<file path="src/rtl/tqvp_prism_counter_bank.sv">
// tqvp_prism_counter_bank: CHANNELS x WIDTH timer/counter bank for PRISM.
// Ports: TinyQV bus (address, data_in, data_write_n, data_read_n,
//   data_out, data_ready), FSM side (halt, fsm_enable, step, load, hit),
//   and user_interrupt (OR of enabled sticky flags).
module tqvp_prism_counter_bank #(
    parameter int CHANNELS = 4,
    parameter int WIDTH    = 27
) (
    input  logic                clk,
    input  logic                rst_n,
    input  logic [5:0]          address,
    input  logic [31:0]         data_in,
    input  logic [1:0]          data_write_n,
    input  logic [1:0]          data_read_n,
    output logic [31:0]         data_out,
    output logic                data_ready,
    input  logic                halt,
    input  logic                fsm_enable,
    input  logic [CHANNELS-1:0] step,
    input  logic [CHANNELS-1:0] load,
    output logic [CHANNELS-1:0] hit,
    output logic                user_interrupt
);

    logic [WIDTH-1:0]    count_q   [CHANNELS];
    logic [WIDTH-1:0]    count_d   [CHANNELS];
    logic [WIDTH-1:0]    preload_q [CHANNELS];
    logic [WIDTH-1:0]    preload_d [CHANNELS];
    logic [CHANNELS-1:0] mode_q;
    logic [CHANNELS-1:0] mode_d;
    logic [CHANNELS-1:0] irq_en_q;
    logic [CHANNELS-1:0] irq_en_d;
    logic [CHANNELS-1:0] flag_q;
    logic [CHANNELS-1:0] flag_d;
    logic [CHANNELS-1:0] hit_prev_q;
    logic [CHANNELS-1:0] hit_prev_d;

    logic                wr_en;
    logic                sel_ctrl;
    logic                sel_status;
    logic                sel_chan;
    logic [2:0]          chan_idx;
    logic [CHANNELS-1:0] do_step;
    logic [CHANNELS-1:0] do_load;
    logic [CHANNELS-1:0] hit_rise;
    logic                unused_ok;

    assign wr_en      = (data_write_n == 2'b10);
    assign sel_ctrl   = (address == 6'h00);
    assign sel_status = (address == 6'h04);
    assign sel_chan   = address[5] && (address[1:0] == 2'b00);
    assign chan_idx   = address[4:2];

    // step together with load is a reserved encoding: neither acts.
    assign do_step = step & ~load & {CHANNELS{~halt}};
    assign do_load = load & ~step & {CHANNELS{fsm_enable & ~halt}};

    assign hit_rise       = hit & ~hit_prev_q;
    assign user_interrupt = |(flag_q & irq_en_q);
    assign data_ready     = 1'b1;
    assign unused_ok      = &{1'b0, data_read_n, data_in};

    always_comb begin
        for (int c = 0; c < CHANNELS; c++) begin
            if (mode_q[c]) begin
                hit[c] = (count_q[c] == preload_q[c]);
            end else begin
                hit[c] = (count_q[c] == '0);
            end
        end
    end

    always_comb begin
        mode_d     = mode_q;
        irq_en_d   = irq_en_q;
        hit_prev_d = hit;
        flag_d     = flag_q | hit_rise;
        if (wr_en && sel_ctrl) begin
            mode_d   = data_in[CHANNELS-1:0];
            irq_en_d = data_in[8 +: CHANNELS];
        end
        // A new rising edge wins over a W1C in the same cycle.
        if (wr_en && sel_status) begin
            flag_d = (flag_q & ~data_in[CHANNELS-1:0]) | hit_rise;
        end
        for (int c = 0; c < CHANNELS; c++) begin
            preload_d[c] = preload_q[c];
            count_d[c]   = count_q[c];
            if (wr_en && sel_chan && (chan_idx == 3'(c))) begin
                preload_d[c] = data_in[WIDTH-1:0];
            end
            if (do_step[c]) begin
                if (mode_q[c]) begin
                    count_d[c] = count_q[c] + WIDTH'(1);
                end else if (count_q[c] != '0) begin
                    count_d[c] = count_q[c] - WIDTH'(1);
                end
            end else if (do_load[c]) begin
                count_d[c] = mode_q[c] ? '0 : preload_q[c];
            end
        end
    end

    always_comb begin
        data_out = '0;
        if (sel_ctrl) begin
            data_out[CHANNELS-1:0]  = mode_q;
            data_out[8 +: CHANNELS] = irq_en_q;
        end else if (sel_status) begin
            data_out[CHANNELS-1:0]   = flag_q;
            data_out[16 +: CHANNELS] = hit;
        end else if (sel_chan) begin
            for (int c = 0; c < CHANNELS; c++) begin
                if (chan_idx == 3'(c)) begin
                    data_out[WIDTH-1:0] = count_q[c];
                end
            end
        end
    end

    // hit_prev resets high so the post-reset hit=1 is not a rising edge.
    always_ff @(posedge clk or negedge rst_n) begin
        if (!rst_n) begin
            for (int c = 0; c < CHANNELS; c++) begin
                count_q[c]   <= '0;
                preload_q[c] <= '0;
            end
            mode_q     <= '0;
            irq_en_q   <= '0;
            flag_q     <= '0;
            hit_prev_q <= '1;
        end else begin
            for (int c = 0; c < CHANNELS; c++) begin
                count_q[c]   <= count_d[c];
                preload_q[c] <= preload_d[c];
            end
            mode_q     <= mode_d;
            irq_en_q   <= irq_en_d;
            flag_q     <= flag_d;
            hit_prev_q <= hit_prev_d;
        end
    end

endmodule

</file>
<file path="config.mk">
export PLATFORM = ihp-sg13g2
export DESIGN_NAME = tqvp_prism_counter_bank
export DESIGN_NICKNAME = d
export VERILOG_FILES = /design/src/rtl/tqvp_prism_counter_bank.sv
export SDC_FILE = /design/constraint.sdc
export NUM_CORES = 1
export LEC_CHECK = 0
export ABC_AREA = 1
export BUFFER_PORTS_ARGS = -buffer_cell sg13g2_buf_1
export CAP_MARGIN = 25
export CORE_MARGIN = 20
export CORE_UTILIZATION = 30
export CTS_BUF_LIST = sg13g2_buf_16
export CTS_CLUSTER_SIZE = 5
export DETAILED_ROUTE_END_ITERATION = 7
export SLEW_MARGIN = 10
export SYNTH_ARGS = -nofsm -noshare
export SYNTH_HDL_FRONTEND = slang
export SYNTH_SLANG_ARGS = --single-unit
</file>
<file path="constraint.sdc">
create_clock -name clk -period 3.36 [get_ports clk]
set_input_delay 0 -clock clk [delete_from_list [all_inputs] [get_ports clk]]
set_output_delay 0 -clock clk [all_outputs]
set_load 0.05 [all_outputs]
</file>
==> impl_metrics.py, run 1 <==
metrics = {
    "setup_path": {
        "timing.critical_path.buf_inv": 7,
        "cp.depth": 12,
        "r2r_cells": 17,
        "ff2ff_setup_slack_ns": 1.00,
        "r2r_start": "mode_q[3]$_DFFE_PN0P_",
        "cp.required_ns": 3.36,
        "critPathCaptureType": "output port",
        "crit_path_frequent_cell": "buf_1",
        "slowest_delay_ns": 0.26,
        "slowest_stage": "dfrbpq_1",
        "r2r-end": "count_q[25]$_DFFE_PN0P_",
        "cp_data_arrival_time_ns": 2.56,
        "crit_path_cell_trace": "buf_1, buf_1, inv_4, buf_1, buf_1, a21oi_1, nand3_1, nor4_1, a21oi_1, inv_1, a21o_1, buf_1",
        "cp_max_fo": 8,
        "worstSetupStartpointType": "register",
        "criticalPathCategory": "register to output port",
        "critical_path.top_delay_family": "buffers and inverters",
    },
    "cells_and_area": {
        "final_cell_area_um2": 33070,
        "area_delta_synth_final_pct": 8.320,
        "final_cell_mix": "392 x nand2_1, 303 x o21ai_1, 265 x inv_1",
        "final_common_cell": "nand2_1",
        "fill_cells": 6716,
        "n_antenna_cell": 0,
        "seq_area_um2": 11370,
        "drive_gt1_frac": 0.04104,
        "multi_input_area_um2": 15650,
        "layout.nets": 2564,
        "finish.utilization": 0.3307,
    },
    "clock_tree": {
        "cts_buffers": 56,
        "cts_max_level": 3,
        "cts_tree": "done",
        "cts_root_buffer": "buf_16",
        "cts_setup_buffers": 0,
        "cts_hold_repair.buffers": 0,
        "cts.sinks": 232,
        "cts.clk_slew.worst_paths_ns": 0.02,
        "cts_resized": 0,
        "clkLatencyLatePin_ns": 0.28,
        "clockBufferDepth": 3,
    },
    "die": {
        "die-area_um2": 128900,
        "initial_utilization": 0.3053,
        "die_h_um": 359.0,
        "ioPinCount": 92,
        "core-area_um2": 100000,
        "die_w_um": 359.0,
        "rows": 83,
        "tapCellCount": 0,
    },
    "sta": {
        "rsz0062_at_grt": "false",
        "worst_pin_slew_ns": 0.4568,
        "timing.fmax_ghz": 0.3908,
        "fin_skew_ns": 0.01019,
        "fin_ws_ns": 0.8014,
        "min_period_ns": 2.559,
        "drv_slew": 0,
        "fin_tns_setup_ns": 0,
        "hold_viol_final": 0,
        "setup_viol": 0,
        "whs_ns": 0.06721,
        "drv_fanout": 0,
        "slew-limit-headroom": 0.8178,
        "period_share": 0.7615,
    },
    "placement": {
        "placed_area_um2": 30480,
        "port-buffer-count": 78,
        "dpl_worst_slack_ns": 1.068,
        "routabilityCongestion": 0.5417,
        "dp_hpwl_um": 69550,
    },
    "outcome": {
        "status": "finished clean",
    },
    "yosys": {
        "syn_area_per_cell_um2": 12.66,
        "yosysTopAreaCell": "dfrbpq_1",
        "yosysUniqueCellTypes": 36,
        "synth-compound-area-share": 0.2225,
        "ys_seq_elements": 232,
        "yosysWarnings": 1,
        "netlist_area_um2": 30530,
        "synth-xor-area-share": 0.07180,
        "ys_seq_area_frac": 0.3723,
        "yosys.area_share.simple": 0.2181,
        "synthTopCellsByArea": "dfrbpq_1 37%, nand2_1 9.3%, o21ai_1 9.0%, a21oi_1 6.4%, a22oi_1 5.4%",
        "synth_comb_area_leader": "compound AO/OA/AOI/OAI gates",
        "synth_cells": 2411,
        "synthMuxAreaShare": 0,
        "synth_top_area_share": 0.3723,
    },
    "grt": {
        "grt_pass1_vias": 16700,
        "grt_usage": 0.08529,
        "grt_antenna_before_repair": 0,
        "grt_max_degree": 9,
        "grt_pass1_wl_um": 124300,
        "gr-total-overflow": 0,
    },
    "routing": {
        "drt-total-wl_um": 85780,
        "vias": 17090,
        "wire_per_inst_um": 34.18,
        "drc": 0,
        "avgViaCountPerCell": 6.809,
        "drt_iter0_markers": 1213,
        "drt-pass1-iter-count": 5,
        "ant_nets": 0,
    },
    "hold_path": {
        "min_path_type": "primary input to register",
        "min_to": "irq_en_q[3]$_DFFE_PN0P_",
        "hold_depth": 4,
        "holdCritStartpoint": "data_write_n[0]",
    },
    "power_and_ir_drop": {
        "vdd_drop_max_mv": 7.483,
        "p_leak_nw": 4310,
        "powerDensity_nw_per_um2": 300.6,
    },
    "run": {
        "drv_cap": 0,
    },
}
## final cells by class
cell class / count / area share
flip-flops and latches: 232 / 0.3436
inverters: 275 / 0.04636
clock buffers: 57 / 0.07818
repair buffers: 260 / 0.05706
clock inverters: 1 / 0.0003292
multi-input cells: 1679 / 0.4731
tie cells: 6 / 0.001317
## how the worst max path moves through the flow
stage | startpoint | to | slack (ns)
2_1_floorplan | mode_q[2]$_DFFE_PN0P_ | count_q[53]$_DFFE_PN0P_ | 1.60
3_3_place_gp | mode_q[3]$_DFFE_PN0P_ | count_q[21]$_DFFE_PN0P_ | 1.08
3_5_place_dp | mode_q[3]$_DFFE_PN0P_ | count_q[25]$_DFFE_PN0P_ | 1.07
4_1_cts | mode_q[1]$_DFFE_PN0P_ | data_out[17] | 0.83
5_1_grt | mode_q[1]$_DFFE_PN0P_ | data_out[17] | 0.57
6_report | mode_q[1]$_DFFE_PN0P_ | data_out[17] | 0.80
## registers in the layout (all words and copies together), names as in the netlist
name        flops
hit_prev_q      4
count_q       108
flag_q          4
irq_en_q        4
preload_q     108
mode_q          4
## where the power goes
group          internal, mW  switching (mW)
Combinational         0.630            1.20
Sequential             4.16           0.434
Clock                  2.46            1.06
Total                  7.25            2.68
## cell families (layout without fill, tap and decap cells)
kind of cell,count (synthesis),after routing
simple gates,825,825
flops,232,232
buf+inv,498,593
other cells,2,6
compound gates,703,703
xor+xnor,151,151
## synthesized netlist by cell type
cell and n:
nand2_1 392, o21ai_1 303, inv_1 265, dfrbpq_1 232, a21oi_1 214, buf_1 180, nor2_1 172, a22oi_1 153
xnor2_1 109, nand3_1 82, xor2_1 42, nand2_2 30, nor3_1 29, nand4_1 27, buf_2 26, nor4_1 25
nand2b_1 24, a21o_1 21, and2_1 14, nor2b_1 14, a221oi_1 10, buf_8 10, nand3b_1 8, inv_2 7
buf_4 4, buf_16 3, nor2_2 3, a21oi_2 2, inv_4 2, or2_1 2, and3_1 1, and4_1 1
inv_8 1, or4_1 1, tiehi 1, tielo 1
## layer usage
layer,track usage,up-vias,wire length (µm)
Metal2,0.1786,8011,35990
Metal5,0.0006121,-,360
Metal4,0.002205,34,4762
Metal1,-,8348,-
Metal3,0.1607,698,44670
## stage by stage
stage               cells  total power, mW
finish               2510            9.942
global route         2510            10.26
CTS                  2510            9.869
detailed placement   2452            6.376
global placement     2452            6.363
floorplan            2415            5.842
## worst min-delay path, cell delays in order
cell and delay [ns]:
buf_1 0.05, nor2b_1 0.09, nand2_1 0.09, o21ai_1 0.07
No activity file was read; power rests on OpenSTA's default activity.
==> inputs of run 2 (changes only) <==
- clock period: 3.36 -> 2.3 ns (I/O delays scaled with it)
==> run 2 against run 1 <==
  * Sequential share of layout area down 0.33 points
  * Sequential power up 46%
  * Register-to-register slack worse by 0.85 ns
  * Utilization up 0.32 points
  * Die area unchanged
  * Highest routed layer unchanged
  * Setup slack worse by 0.65 ns
  * Largest power group unchanged
  * Clock-buffer cell count unchanged
  * Largest cell class unchanged
==> impl_metrics.py, run 2 (same netlist as run 1, synthesis figures left out) <==
metrics = {
    "outcome": {
        "status": "finished clean",
    },
    "cells_and_area": {
        "fill_cells": 6718,
        "final_cell_mix": "392 x nand2_1, 303 x o21ai_1, 265 x inv_1",
        "final_common_cell": "nand2_1",
        "layout.nets": 2588,
        "drive_gt1_frac": 0.04972,
        "area_delta_synth_final_pct": 9.383,
        "reg_top3": "count_q x108, preload_q x108",
        "final_cell_area_um2": 33400,
        "n_antenna_cell": 0,
        "finish.utilization": 0.3340,
    },
    "setup_path": {
        "crit_path_cell_trace": "buf_4, buf_1, xnor2_1, nand2_1, inv_1, nand2_1, o21ai_1, nand2_2, o21ai_1, nand2_2, nand2_2, nand2_2, nand2_2, nand2_1, nand2_2, nand2_1, nand2_2, nand3_1, a22oi_1",
        "critical_path.top_delay_family": "simple AND/OR/NAND/NOR gates",
        "worstSetupStartpointType": "register",
        "slowest_stage": "dfrbpq_1",
        "crit_path_frequent_cell": "nand2_2",
        "cp_data_arrival_time_ns": 2.29,
        "slowest_delay_ns": 0.28,
        "timing.critical_path.buf_inv": 3,
        "critPathCaptureType": "register",
        "r2r_start": "mode_q[2]$_DFFE_PN0P_",
        "cp.required_ns": 2.44,
        "cp_max_fo": 8,
        "crit_path_start": "mode_q[2]$_DFFE_PN0P_",
        "criticalPathCategory": "register to register",
    },
    "die": {
        "tapCellCount": 0,
        "initial_utilization": 0.3053,
        "die_w_um": 359.0,
        "core-area_um2": 100000,
        "die-area_um2": 128900,
        "die_h_um": 359.0,
        "rows": 83,
        "ioPinCount": 92,
    },
    "sta": {
        "drv_slew": 0,
        "hold_viol_final": 0,
        "fin_tns_setup_ns": 0,
        "min_period_ns": 2.149,
        "rsz0062_at_grt": "false",
        "worst_pin_slew_ns": 0.6604,
        "slew-limit-headroom": 0.7366,
        "timing.fmax_ghz": 0.4654,
        "setup_viol": 0,
        "drv_fanout": 0,
        "fin_skew_ns": 0.007558,
        "whs_ns": 0.06956,
        "period_share": 0.9342,
    },
    "run": {
        "drv_cap": 0,
    },
    "clock_tree": {
        "cts.clk_slew.worst_paths_ns": 0.02,
        "cts_max_level": 3,
        "cts_buffers": 56,
        "cts_root_buffer": "buf_16",
        "cts_hold_repair.buffers": 0,
        "cts_tree": "done",
        "clockBufferDepth": 3,
        "clkLatencyLatePin_ns": 0.27,
        "cts.sinks": 232,
    },
    "grt": {
        "grt_max_degree": 9,
        "grt_pass1_wl_um": 125300,
        "grt_usage": 0.08604,
        "grt_pass1_vias": 16780,
        "gr-total-overflow": 0,
        "grt_antenna_before_repair": 0,
    },
    "routing": {
        "ant_nets": 0,
        "drt-total-wl_um": 86380,
        "drt-pass1-iter-count": 5,
        "wl_metal2_um": 36550,
        "wl_metal4_um": 4218,
        "drc": 0,
        "wire_per_inst_um": 34.09,
        "metal3_length_um": 45110,
        "drt_iter0_markers": 1290,
        "vias": 17190,
        "avgViaCountPerCell": 6.785,
    },
    "placement": {
        "port-buffer-count": 78,
        "placed_area_um2": 30760,
        "dp_hpwl_um": 70240,
        "routabilityCongestion": 0.5363,
    },
    "power_and_ir_drop": {
        "vdd_drop_max_mv": 12.53,
        "powerDensity_nw_per_um2": 435.7,
        "p_leak_nw": 4291,
        "p_total_mw": 14.55,
    },
    "hold_path": {
        "holdCritStartpoint": "data_in[5]",
        "min_path_type": "primary input to register",
    },
}
run 2: changes by cell type in the layout (fill, tap and decap cells not counted), sizes merged:
cell,delta
buf,+24
run 2: final cells by class:
class / count / area (µm²) / area share
Clock buffer: 57 / 2586 / 0.07742
Clock inverter: 1 / 10.89 / 0.0003260
Inverter: 275 / 1533 / 0.04591
Multi-Input combinational cell: 1679 / 15670 / 0.4692
Sequential cell: 232 / 11370 / 0.3404
Tie cell: 6 / 43.55 / 0.001304
Timing Repair Buffer: 284 / 2188 / 0.06552
run 2: worst paths after layout:
path / end / slack (ns) / cells after the start
max: count_q[53]$_DFFE_PN0P_ / 0.15 / 19
min: preload_q[86]$_DFFE_PN0P_ / 0.07 / 3
max reg2reg: count_q[53]$_DFFE_PN0P_ / 0.15 / 19
min reg2reg: flag_q[3]$_DFF_PN0_ / 0.28 / 2
max in group asynchronous: count_q[18]$_DFFE_PN0P_ / 1.38 / 5
min in group asynchronous: count_q[72]$_DFFE_PN0P_ / 0.13 / 1
run 2: per-stage QoR:
step / instances / setup WS, ns
global placement: 2475 / 0.2237
detailed placement: 2475 / 0.2135
floorplan: 2415 / 0.5358
CTS: 2533 / 0.1141
global route: 2534 / 0.004846
finish: 2534 / 0.1514
run 2: worst min-delay path: stages:
cell and delay, ns:
buf_1 0.05, inv_1 0.15, o21ai_1 0.10
run 2: timing repair:
item,in CTS,in global routing
endpoints found under the setup margin,0,6
setup buffers,0,1
resized for setup,0,5
run 2: metal layers:
metal | vias up | part of all wire | GRT usage
Metal5 | - | 0.0057 | 0.001304
Metal3 | 656 | 0.52 | 0.1629
Metal1 | 8408 | - | -
Metal4 | 30 | 0.049 | 0.0008556
Metal2 | 8098 | 0.42 | 0.1797
run 2: power by group:
part,switching (mW),internal (mW)
clock,1.54,3.60
combinational,1.76,0.941
sequential,0.627,6.08
total,3.93,10.6
==> inputs of run 3 (changes only) <==
- CORE_UTILIZATION: 30 -> 49
- PLACE_DENSITY: unset -> 0.67
- clock period: 2.3 -> 2 ns (I/O delays scaled with it)
==> run 3 against run 2 <==
  * Combinational power rose by 26%
  * Flip-flop and latch count did not move
  * Sequential share of layout area fell by 0.97 points
  * Global-route usage rose by 4.6 points
  * Sequential power rose by 13%
  * Critical endpoint is now count_q[71]$_DFFE_PN0P_
==> impl_metrics.py, run 3 (same netlist as run 1, synthesis figures left out) <==
metrics = {
    "sta": {
        "fin_ws_ns": 0.09520,
        "fin_skew_ns": 0.008574,
        "drv_slew": 0,
        "min_period_ns": 1.905,
        "slew-limit-headroom": 0.8363,
        "hold_viol_final": 0,
        "setup_viol": 0,
        "drv_fanout": 0,
        "worst_pin_slew_ns": 0.4103,
        "timing.fmax_ghz": 0.5250,
        "period_share": 0.9524,
    },
    "cells_and_area": {
        "finish.utilization": 0.5621,
        "layout.nets": 2683,
        "final_cell_area_um2": 34410,
        "reg_top3": "count_q x108, preload_q x108",
        "fill_cells": 3527,
        "n_antenna_cell": 0,
        "final_common_cell": "nand2_1",
        "final_cells": 2629,
        "final_cell_mix": "373 x nand2_1, 331 x buf_1, 303 x o21ai_1",
        "area_delta_synth_final_pct": 12.69,
        "drive_gt1_frac": 0.07379,
    },
    "clock_tree": {
        "cts_max_level": 3,
        "clkLatencyLatePin_ns": 0.27,
        "cts_buffers": 56,
        "cts_hold_repair.buffers": 0,
        "cts_tree": "done",
        "cts_root_buffer": "buf_16",
        "cts.sinks": 232,
        "clockBufferDepth": 3,
        "cts.clk_slew.worst_paths_ns": 0.02,
    },
    "routing": {
        "avgViaCountPerCell": 6.901,
        "drt_iter0_markers": 1536,
        "wire_per_inst_um": 33.17,
        "drc": 0,
        "drt-total-wl_um": 87200,
        "vias": 18140,
        "drt-pass1-iter-count": 5,
        "ant_nets": 0,
    },
    "placement": {
        "dp_hpwl_um": 69730,
        "dpl_worst_slack_ns": -0.01289,
        "routabilityCongestion": 0.5338,
        "port-buffer-count": 78,
        "placed_area_um2": 31260,
        "dpl.cell_count": 2532,
    },
    "grt": {
        "grt_pass1_wl_um": 126700,
        "grt_usage": 0.1318,
        "grt_max_degree": 9,
        "gr-total-overflow": 0,
        "grt_pass1_vias": 17020,
        "grt_antenna_before_repair": 0,
    },
    "setup_path": {
        "critical_path.top_delay_family": "simple AND/OR/NAND/NOR gates",
        "critPathCaptureType": "register",
        "cp.required_ns": 2.13,
        "timing.critical_path.buf_inv": 4,
        "slowest_delay_ns": 0.22,
        "cp_data_arrival_time_ns": 2.03,
        "crit_path_frequent_cell": "buf_1",
        "worstSetupStartpointType": "register",
        "cp_max_fo": 8,
        "r2r-end": "count_q[71]$_DFFE_PN0P_",
        "criticalPathCategory": "register to register",
        "r2r_cells": 11,
        "ff2ff_setup_slack_ns": 0.1,
        "slowest_stage": "dfrbpq_2",
        "r2r_start": "mode_q[1]$_DFFE_PN0P_",
        "crit_path_cell_trace": "buf_8, buf_1, nor3_1, nand3_1, nor4_2, nor2_1, nor2_1, buf_1, buf_1, a21oi_1, a22oi_1",
    },
    "hold_path": {
        "min_to": "preload_q[46]$_DFFE_PN0P_",
        "min_path_type": "primary input to register",
        "holdCritStartpoint": "data_in[19]",
        "hold_depth": 3,
    },
    "die": {
        "die-area_um2": 83880,
        "ioPinCount": 92,
        "core-area_um2": 61210,
        "die_w_um": 289.6,
        "rows": 65,
        "initial_utilization": 0.4988,
        "die_h_um": 289.6,
        "tapCellCount": 0,
    },
    "run": {
        "drv_cap": 0,
    },
    "power_and_ir_drop": {
        "powerDensity_nw_per_um2": 490.9,
        "p_leak_nw": 1843,
        "vdd_drop_max_mv": 19.89,
    },
    "outcome": {
        "status": "finished clean",
    },
}
-- run 3: cell count changes in the layout (fill, tap and decap cells not counted), moves of 6 or more --
cell,before,now
buf_1,264,331
buf_2,10,29
buf_8,4,12
nand2_1,392,373
nand2_2,30,49
nor2_1,172,166
nor2_2,3,9
-- run 3: worst max path at each step --
stage                           from                       to  slack, ns  cells after the start
6_report       mode_q[1]$_DFFE_PN0P_  count_q[71]$_DFFE_PN0P_        0.1                     11
5_1_grt        mode_q[1]$_DFFE_PN0P_  count_q[73]$_DFFE_PN0P_      -0.02                     15
4_1_cts        mode_q[3]$_DFFE_PN0P_  count_q[25]$_DFFE_PN0P_       0.02                     11
3_5_place_dp   mode_q[3]$_DFFE_PN0P_  count_q[25]$_DFFE_PN0P_      -0.01                     16
3_3_place_gp   mode_q[2]$_DFFE_PN0P_  count_q[53]$_DFFE_PN0P_       0.07                     15
2_1_floorplan  mode_q[2]$_DFFE_PN0P_  count_q[53]$_DFFE_PN0P_       0.24                     21
-- run 3: layer usage --
layer	vias to the layer above	routed length, µm	share of wire	GRT usage
Metal1	8595	-	-	-
Metal2	8465	38940	0.45	0.3063
Metal3	1017	38880	0.45	0.2130
Metal4	66	8534	0.098	0.01568
Metal5	-	839	0.0096	0.002845
-- run 3: worst register-to-register path: cells and delay by family, from the launching register on --
family                 cells  stage delay, ns
AND/OR/NAND/NOR            5            0.68
buffers and inverters      4            0.66
flip-flops                 1            0.22
AO/OA/AOI/OAI              2            0.20
-- run 3: timing repair --
action                                  CTS  global route
gates resized for setup                   8            57
endpoints found under the setup margin    7            34
pin swaps                                 0            34
setup buffers                             0            39
-- run 3: report_power, final --
group | internal [mW] | switching, mW | total (mW)
clock network | 4.14 | 1.74 | 5.88
registers | 6.99 | 0.617 | 7.61
logic | 1.20 | 2.20 | 3.40
total | 12.3 | 4.56 | 16.9
-- run 3: cell type report --
cell class              count  area, µm²  area share
clock buffers              57       2586     0.07515
clock inverters             1      10.89   0.0003164
inverters                 275       1540     0.04477
multi-input cells        1679      15800      0.4592
flip-flops and latches    232      11380      0.3306
tie cells                   6      43.55    0.001266
repair buffers            379       3050     0.08865
-- run 3: through the flow --
stage | power (mW) | TNS [ns] | hold WS, ns
2_1_floorplan | 9.814 | 0 | 0.09701
3_3_place_gp | 10.76 | 0 | 0.2744
3_5_place_dp | 10.82 | -0.01903 | 0.2840
4_1_cts | 16.67 | 0 | 0.04855
5_1_grt | 17.43 | -0.1357 | 0.06079
6_report | 16.89 | 0 | 0.07183
